### config.mk
export PLATFORM = asap7
export DESIGN_NAME = letter_decoder_flat
export DESIGN_NICKNAME = d
export VERILOG_FILES = /design/src/rtl/letter_decoder_pkg.sv /design/src/rtl/letter_decoder_if.sv /design/src/rtl/letter_decoder_sat_counter.sv /design/src/rtl/letter_decoder.sv /design/src/flat_wrapper.sv
export SDC_FILE = /design/constraint.sdc
export NUM_CORES = 1
export LEC_CHECK = 0
export BUFFER_PORTS_ARGS = -buffer_cell BUFx2_ASAP7_75t_R
export CAP_MARGIN = 20
export CORE_UTILIZATION = 40
export CORNER = TC
export CTS_BUF_LIST = BUFx4_ASAP7_75t_R BUFx8_ASAP7_75t_R
export CTS_CLUSTER_SIZE = 14
export DETAILED_ROUTE_END_ITERATION = 16
export PLACE_DENSITY = 0.67
export SETUP_SLACK_MARGIN = 20.0
export SLEW_MARGIN = 20
export SYNTH_ARGS = -nofsm -noshare
export SYNTH_HDL_FRONTEND = slang
export SYNTH_SLANG_ARGS = --single-unit
### constraint.sdc
# times in ps, capacitances in fF
create_clock -name clk -period 300 [get_ports clk]
set_clock_uncertainty 20 [all_clocks]
set_input_delay 60 -clock clk [delete_from_list [all_inputs] [get_ports clk]]
set_output_delay 60 -clock clk [all_outputs]
set_load 1 [all_outputs]
### src/rtl/letter_decoder_pkg.sv
// letter_decoder_pkg: letter code constants, FSM state encoding and the code-to-strobe decode.
package letter_decoder_pkg;
    typedef logic [3:0] code_t;
    typedef enum logic {IDLE = 1'b0, SHOW = 1'b1} state_t;
    localparam code_t CODE_A = 4'b1010;
    localparam code_t CODE_B = 4'b1011;
    localparam code_t CODE_C = 4'b1100;
    localparam code_t CODE_D = 4'b1101;
    localparam code_t CODE_E = 4'b1110;
    localparam code_t CODE_F = 4'b1111;
    localparam int N_TALLY = 6;
    // One-hot result ordered {err, F, D, C, B, A}; every code below CODE_A is an error.
    function automatic logic [N_TALLY-1:0] decode(code_t c);
        return {c == CODE_E || c < CODE_A, c == CODE_F, c == CODE_D, c == CODE_C, c == CODE_B, c == CODE_A};
    endfunction
endpackage

### src/rtl/letter_decoder_if.sv
// letter_decoder_if: valid/ready letter-code handshake between the code producer and the decoder.
interface letter_decoder_if;
    import letter_decoder_pkg::*;
    code_t code;
    logic valid;
    logic ready;
    modport master(output code, output valid, input ready);
    modport slave(input code, input valid, output ready);
endinterface

### src/rtl/letter_decoder_sat_counter.sv
// sat_counter: W-bit up counter that sticks at all-ones, with synchronous clear.
module sat_counter #(
    parameter int W = 8
) (
    input  logic clk,
    input  logic reset,
    input  logic clr,
    input  logic inc,
    output logic [W-1:0] q
);
    always_ff @(posedge clk) begin
        if (reset || clr) q <= '0;
        else if (inc && q != {W{1'b1}}) q <= q + W'(1);
    end
endmodule

### src/rtl/letter_decoder.sv
// letter_decoder: decodes accepted letter codes into one-hot strobes held for HOLD_CYCLES,
// keeping a saturating tally per letter plus errors.
module letter_decoder
    import letter_decoder_pkg::*;
#(
    parameter int HOLD_CYCLES = 4,
    parameter int CNT_W = 8
) (
    input  logic clk,
    input  logic reset,
    letter_decoder_if.slave bus,
    input  logic clear_counts,
    output logic outA,
    output logic outB,
    output logic outC,
    output logic outD,
    output logic outF,
    output logic err,
    output logic out_valid,
    output logic [CNT_W-1:0] cntA,
    output logic [CNT_W-1:0] cntB,
    output logic [CNT_W-1:0] cntC,
    output logic [CNT_W-1:0] cntD,
    output logic [CNT_W-1:0] cntF,
    output logic [CNT_W-1:0] cntErr
);
    localparam int HW = HOLD_CYCLES > 1 ? $clog2(HOLD_CYCLES) : 1;
    state_t state, state_nxt;
    logic [HW-1:0] hold_cnt;
    logic [N_TALLY-1:0] shown, dec;
    logic accept, hold_done;
    logic [CNT_W-1:0] cnt [N_TALLY];

    always_comb begin
        dec = decode(bus.code);
        accept = bus.valid && state == IDLE;
        hold_done = hold_cnt == '0;
        state_nxt = state == IDLE ? (accept ? SHOW : IDLE) : (hold_done ? IDLE : SHOW);
    end

    always_ff @(posedge clk) begin
        if (reset) begin
            state <= IDLE;
            hold_cnt <= '0;
            shown <= '0;
        end else begin
            state <= state_nxt;
            if (accept) begin
                hold_cnt <= HW'(HOLD_CYCLES - 1);
                shown <= dec;
            end else if (state == SHOW) begin
                hold_cnt <= hold_cnt - HW'(1);
                shown <= hold_done ? '0 : shown;
            end
        end
    end

    assign bus.ready = state == IDLE;
    assign out_valid = state == SHOW;
    assign {err, outF, outD, outC, outB, outA} = shown;

    // A clear on the accept edge beats the increment inside each counter.
    for (genvar i = 0; i < N_TALLY; i++) begin : g_cnt
        sat_counter #(.W(CNT_W)) u_cnt (
            .clk(clk),
            .reset(reset),
            .clr(clear_counts),
            .inc(accept && dec[i]),
            .q(cnt[i])
        );
    end

    assign {cntErr, cntF, cntD, cntC, cntB, cntA} = {cnt[5], cnt[4], cnt[3], cnt[2], cnt[1], cnt[0]};
endmodule

### src/flat_wrapper.sv
// flat-port wrapper written by rule: the top's interface ports become plain ports
module letter_decoder_flat import letter_decoder_pkg::*;
#(
    parameter int HOLD_CYCLES = 4,
    parameter int CNT_W = 8
)
  (clk, reset, clear_counts, outA, outB, outC, outD, outF, err, out_valid, cntA, cntB, cntC, cntD, cntF, cntErr, bus_code, bus_valid, bus_ready);
  letter_decoder_if bus_i ();
  input  logic clk;
  input  logic reset;
  input  logic clear_counts;
  output logic outA;
  output logic outB;
  output logic outC;
  output logic outD;
  output logic outF;
  output logic err;
  output logic out_valid;
  output logic [CNT_W-1:0] cntA;
  output logic [CNT_W-1:0] cntB;
  output logic [CNT_W-1:0] cntC;
  output logic [CNT_W-1:0] cntD;
  output logic [CNT_W-1:0] cntF;
  output logic [CNT_W-1:0] cntErr;
  input wire logic [$bits(bus_i.code)-1:0] bus_code;
  input wire logic [$bits(bus_i.valid)-1:0] bus_valid;
  output wire logic [$bits(bus_i.ready)-1:0] bus_ready;
  assign bus_i.code = bus_code;
  assign bus_i.valid = bus_valid;
  assign bus_ready = bus_i.ready;
  letter_decoder #(.HOLD_CYCLES(HOLD_CYCLES), .CNT_W(CNT_W)) u_core (.clk(clk), .reset(reset), .bus(bus_i), .clear_counts(clear_counts), .outA(outA), .outB(outB), .outC(outC), .outD(outD), .outF(outF), .err(err), .out_valid(out_valid), .cntA(cntA), .cntB(cntB), .cntC(cntC), .cntD(cntD), .cntF(cntF), .cntErr(cntErr));
endmodule
==> results.md, run 1 <==
- Worst hold path stage count: 3
- WL M4: 78 µm
- Lkg Pwr: 49.7 nW
- Final GP Congestion: 0.558
- Maximum VDD drop: 2.85 mV
- CTS Buf Count: 9
- Design area: 53.5 µm²
- Post-Route WL: 914 µm
- Crit Path Class: flip-flop to flip-flop
- Pwr/cell area: 8090 mW/mm²
- Setup TNS: 0 ps
- DR vias/cell: between 6 and 7
- Crit. Startpoint: u_core.g_cnt[2].u_cnt.q[4]
- Main synth FF type: DFFHQNx1
- FP Rows: 38
- Clk sink count: 57
- Cts hold-fix bufs: 0
- CP Data Required Time: 339 ps
- Hold Vio Cnt, Final: 0
- Clock Latency Late Sink: 61 ps
- Core Region: 108 µm²
- Initial DRC Count: 66
- Top Ports: 64
- Routed WL per cell: around 1.7 µm
- Final min period: between 200 and 300 ps
- Fillers: 592
- Final #Nets: 452
- Gr ovfl total: 0
- Top Metal Used: M5
- H-tree Lvls: 3
- Port buffer count: 63
- Hold crit path type: input port to flip-flop
- Die Y: 12.6 µm
- Post-Syn Area per Cell: 0.122 µm²
- Final worst path period share: 0.912
- Area share of the largest cell type after synthesis: 0.372
- Pre-CTS setup slack: 19.6 ps
- Area growth, synth to finish: 19.7%
- Max FO, Critical Path: 6
- Crit-path most repeated cell: OR5x1
- Vias in the first global route: 3,333
- RSZ-0062 raised after global routing: no
- CTS Buffer Depth: 2
- Count of yosys warnings during synthesis: 1
- Final ANT Viol Nets: 0
- Yosys reg bits: 57
- Reg2reg start: u_core.g_cnt[2].u_cnt.q[4]
- Final WS setup: approximately 26 ps
- WHS: 16.7 ps
- Async S/R FF share, synth: 0
- Reg2Reg Depth: 4
- Dpl cell area: 51.8 µm²
- Maximum clock rate: 3650 MHz
- Syn nets: approximately 370
- Setup crit end kind: flip-flop
- Mapped Area: 44.7 µm²
- CTS tree: done
- Antenna cells: 0
- Top cells by count, synth: 66 x INVx1, 57 x DFFHQNx1, 28 x OR3x1
- Gate Count Post-Synth: 366
- Clock slew at reported path FFs: 20 ps
- Initial Utilization: 0.414
- Vias: roughly 3,500
- Die area: 158 µm²
- Setup Viol. Count Final: 0
- Synth cell types: 28
- Reg2reg end: u_core.g_cnt[2].u_cnt.q[6]
- Largest net degree at the start of global routing: 18
- Startpoint types: flip-flop
- GRT Total Usage: 0.0700
- Root buf cell: BUFx4
- First-pass GRT wire length: about 1500 µm
- Maxcap violations: 0
- Reg-to-reg slack, setup: 26 ps
- Status: finished clean
- Worst slew pin tran: 126 ps
- Count leader, synth: INVx1
- Share of cells above drive strength 1: 0.335
- Critical-path cell list: OR5x1, OR5x1, OR4x1, AND3x2
- Slowest stage delay, CP: 68 ps
- Sequential element share of the synthesized area: 0.372
- Fin. max-slew vios: 0
- CP arrival: roughly 310 ps
- First-pass DRT Iterations: 4
- Slew HR: 0.606
- Hold Crit Endpoint: u_core.shown[5]
- Synth top area cells: DFFHQNx1 37%, INVx1 6.5%, OR4x1 5.7%
- DIE WIDTH: 12.6 µm
- Critical-path top delay cell: OR5x1
- M3 routed WL: 412 µm
- Core Util, Final: 0.495
- M2 wire length: 383 µm
- DRC Markers: 0
- Hold wc startpoint: reset
- Hpwl dp: between 600 and 700 µm
- Synth area leader: DFFHQNx1
[logic make-up (layout without fill, tap and decap cells)]
kind of cell / Yosys count / count (layout) / share of synthesized area
buffers and inverters: 83 / 165 / 0.0988
DFF: 57 / 57 / 0.372
and+or+nand+nor: 156 / 156 / 0.330
xor gates and xnor gates: 2 / 2 / 0.00717
AOI/OAI and AO/OA: 68 / 68 / 0.192
[metal layers]
| layer | vias to the layer above | global-route usage |
|---|---|---|
| M7 | - | 0 |
| M6 | 0 | 0 |
| M5 | 0 | 0.0305 |
| M4 | 49 | 0.0266 |
| M3 | 188 | 0.130 |
| M2 | 1839 | 0.157 |
| M1 | 1434 | - |
[per-stage QoR]
step,total power [mW],cells
6_report,0.433,524
3_3_place_gp,0.274,507
5_1_grt,0.444,524
4_1_cts,0.435,523
3_5_place_dp,0.275,507
2_1_floorplan,0.268,366
[worst max-delay path by stage]
stage                                       to  slack [ps]  depth (start not counted)
floorplan           u_core.g_cnt[2].u_cnt.q[7]          25                          5
global placement    u_core.g_cnt[1].u_cnt.q[6]          20                          5
detailed placement  u_core.g_cnt[1].u_cnt.q[6]          20                          5
CTS                 u_core.g_cnt[1].u_cnt.q[6]          22                          4
global route        u_core.g_cnt[0].u_cnt.q[5]          20                          4
finish              u_core.g_cnt[2].u_cnt.q[6]          26                          4
[power by group]
part           switching (mW)  internal (mW)
Sequential            0.00205          0.227
Combinational          0.0229         0.0144
Clock                  0.0822         0.0846
[layout by cell type, fill, tap and decap left out]
cell type	n
OR3x1	28
NOR3x1	1
AOI221x1	3
OR4x1	25
AND3x2	2
AND3x1	24
INVx3	1
OR2x2	9
BUFx6f	2
NAND3x1	1
AO31x2	7
DFFHQNx1	57
BUFx4	10
OR5x1	11
XNOR2x2	2
NOR2x1	20
BUFx8	2
BUFx3	19
OA21x2	8
OA211x2	11
AOI21x1	11
AND4x1	4
AND5x1	7
BUFx2	63
INVx1	65
AO21x1	14
NAND2x1	14
OA31x2	1
OAI21x1	13
AND2x2	10
INVx2	3
[sequential cells by signal, summed over array words and instances (netlist names)]
name / flops
u_core.hold_cnt: 2
u_core.g_cnt.u_cnt.q: 48
u_core.shown: 6
u_core.out_valid: 1
[final cells by class]
type | count | area [µm²] | share of cell area
Inverter | 66 | 2.90 | 0.0542
Clock inverter | 3 | 0.190 | 0.00354
Multi-Input combinational cell | 226 | 23.7 | 0.442
Clock buffer | 12 | 1.37 | 0.0256
Timing Repair Buffer | 84 | 6.55 | 0.122
Tap cell | 76 | 2.22 | 0.0414
Sequential cell | 57 | 16.6 | 0.311
[repair_timing]
action,CTS,global route
resized for setup,0,1
setup buffers,1,1
setup endpoints to repair,2,5
pin swaps,1,3
hold endpoints to repair,0,0
[worst max-delay path, delay by kind of cell (launching register included)]
family	cells	cell delay (ps)
AND/OR/NAND/NOR	4	191
flip-flops	1	61
Power figures use the tool's default switching activity.
==> inputs of run 2 (changes only) <==
Settings changed: MAX_ROUTING_LAYER set to M5, PLACE_DENSITY 0.67 to 0.69.
Clock period 300 ps to 240 ps, I/O delays scaled along.
==> run 2 against run 1 <==
The flow now finishes with violations (setup timing). Die area unchanged. Core utilization increased by 16 points. Global-route usage increased by 4.1 points. Final area increased by 32%. Critical path depth unchanged. Worst hold slack got worse by 11 ps. Cell count increased by 27%. Count of clock-buffer cells in the layout increased by 1. First-iteration DRC count increased by 35%. Clock power increased by 33%. Worst setup slack got worse by 53 ps. Combinational power increased by 100%. Critical path type unchanged. Critical endpoint is now u_core.g_cnt[0].u_cnt.q[5].
==> results.md, run 2 (synthesized netlist as in run 1, its figures left out) <==
- Pwr/cell area: a little over 8000 mW/mm²
- CP Data Required Time: 279 ps
- Status: finished, violations left
- Cts hold-fix bufs: 0
- Maximum clock rate: 3760 MHz
- Hpwl dp: 769 µm
- Routed WL per cell: 1.72 µm
- Antenna cells: 0
- Crit Path Class: flip-flop to flip-flop
- Maxcap violations: 0
- Layout Cells excl Fill: ~670
- Reg with most FFs: u_core.g_cnt.u_cnt.q
- Fillers: 564
- Initial Utilization: 0.414
- Final GP Congestion: about 0.6
- Final worst path period share: 1.11
- DRC Markers: 0
- Hold Vio Cnt, Final: 0
- Clock Latency Late Sink: 61 ps
- Largest net degree at the start of global routing: 20
- Root buf cell: BUFx4
- Lkg Pwr: 88.1 nW
- Final ANT Viol Nets: 0
- Commonest non-fill, non-tap cells in the layout: 195 x BUFx3, 57 x DFFHQNx1, 38 x INVx2, 27 x OR3x1, 25 x OR4x1
- Port buffer count: 63
- Regs by FF count: u_core.g_cnt.u_cnt.q: 48 flops, u_core.shown: 6 flops, u_core.hold_cnt: 2 flops
- DIE WIDTH: ~13 µm
- Fin. max-slew vios: 0
- M3 routed WL: 582 µm
- Gr ovfl total: 0
- Commonest non-fill, non-tap cell in the layout: BUFx3
- WL M4: 77 µm
- CTS Buf Count: 9
- Setup Viol. Count Final: between 40 and 50
- Share of cells above drive strength 1: 0.589
- DR vias/cell: 6.35
- Die area: 158 µm²
- CP arrival: around 310 ps
- H-tree Lvls: 3
- Area growth, synth to finish: 57.5%
- WHS: about 6.1 ps
- Setup TNS: -525 ps
- Die Y: 12.6 µm
- DP Cell Count: ~560
- GRT Total Usage: 0.111
- Vias in the first global route: 4,082
- Max reg flops: 48
- Vias: approximately 4,200
- Core Region: approximately 110 µm²
- Maximum VDD drop: 3.95 mV
- Final #Nets: 595
- Slew HR: 0.764
- CTS Buffer Depth: 2
- Final min period: 266 ps
- Startpoint types: flip-flop
- Storage cell area: 16.6 µm²
- Clock slew at reported path FFs: 20 ps
- Worst slew pin tran: 75.5 ps
- First-pass GRT wire length: 1820 µm
- Hold crit path type: input port to flip-flop
- Setup crit end kind: flip-flop
- RSZ-0062 raised after global routing: yes
- Post-Route WL: roughly 1100 µm
- Clk sink count: 57
- Max FO, Critical Path: 5
- CTS tree: done
- Final WS setup: -26.3 ps
- M2 wire length: between 400 and 500 µm
- Multi-input gate area: about 25 µm²
- Initial DRC Count: 89
- First-pass DRT Iterations: 3
- FP Rows: 38
- Top Ports: 64
- Core Util, Final: 0.652
- Violated checks: setup timing
[run 2: final cells by class]
type,instances,area share
repair buffers,227,0.304
clock buffers,13,0.0219
multi-input cells,226,0.352
well taps,76,0.0315
flip-flops and latches,57,0.236
inverters,66,0.0528
clock inverters,2,0.00207
[run 2: path summary, 6_finish.rpt]
check / from / endpoint / slack (ps) / cells after the start
hold reg to reg: u_core.shown[2] / u_core.shown[2] / 50 / 2
hold / removal: clear_counts / u_core.g_cnt[5].u_cnt.q[7] / 6 / 3
setup reg to reg: u_core.g_cnt[0].u_cnt.q[4] / u_core.g_cnt[0].u_cnt.q[5] / -26 / 4
setup / recovery: u_core.g_cnt[0].u_cnt.q[4] / u_core.g_cnt[0].u_cnt.q[5] / -26 / 4
[run 2: metal layers]
metal	part of all wire	up-vias	track usage
M7	0	-	-
M6	0	0	-
M5	0.035	0	0.0290
M4	0.067	42	0.0222
M3	0.51	200	0.176
M2	0.39	2272	0.186
M1	-	1719	-
[run 2: stage by stage]
step	worst slack, ps	area, µm²	power, mW
2_1_floorplan	-30.7	45.7	0.339
3_3_place_gp	-19.7	57.2	0.354
3_5_place_dp	-22.4	57.2	0.355
4_1_cts	-21.6	68.2	0.581
5_1_grt	-29.6	70.4	0.597
6_report	-26.3	70.4	0.584
[run 2: what timing repair did]
item,CTS,global route
setup buffers,72,21
pin swaps,54,20
setup endpoints to repair,106,112
resized for setup,129,12
[run 2: worst max-delay path: stages (launching register included)]
cell and delay [ps]:
DFFHQNx1 55, OR5x1 53, OR5x1 64, OR3x1 34, OA211x2 37
[run 2: where the power goes]
group          total (mW)  switching [mW]  internal [mW]
Clock               0.222           0.103          0.119
Combinational      0.0760          0.0366         0.0393
Sequential          0.286         0.00263          0.283
Total               0.584           0.142          0.442
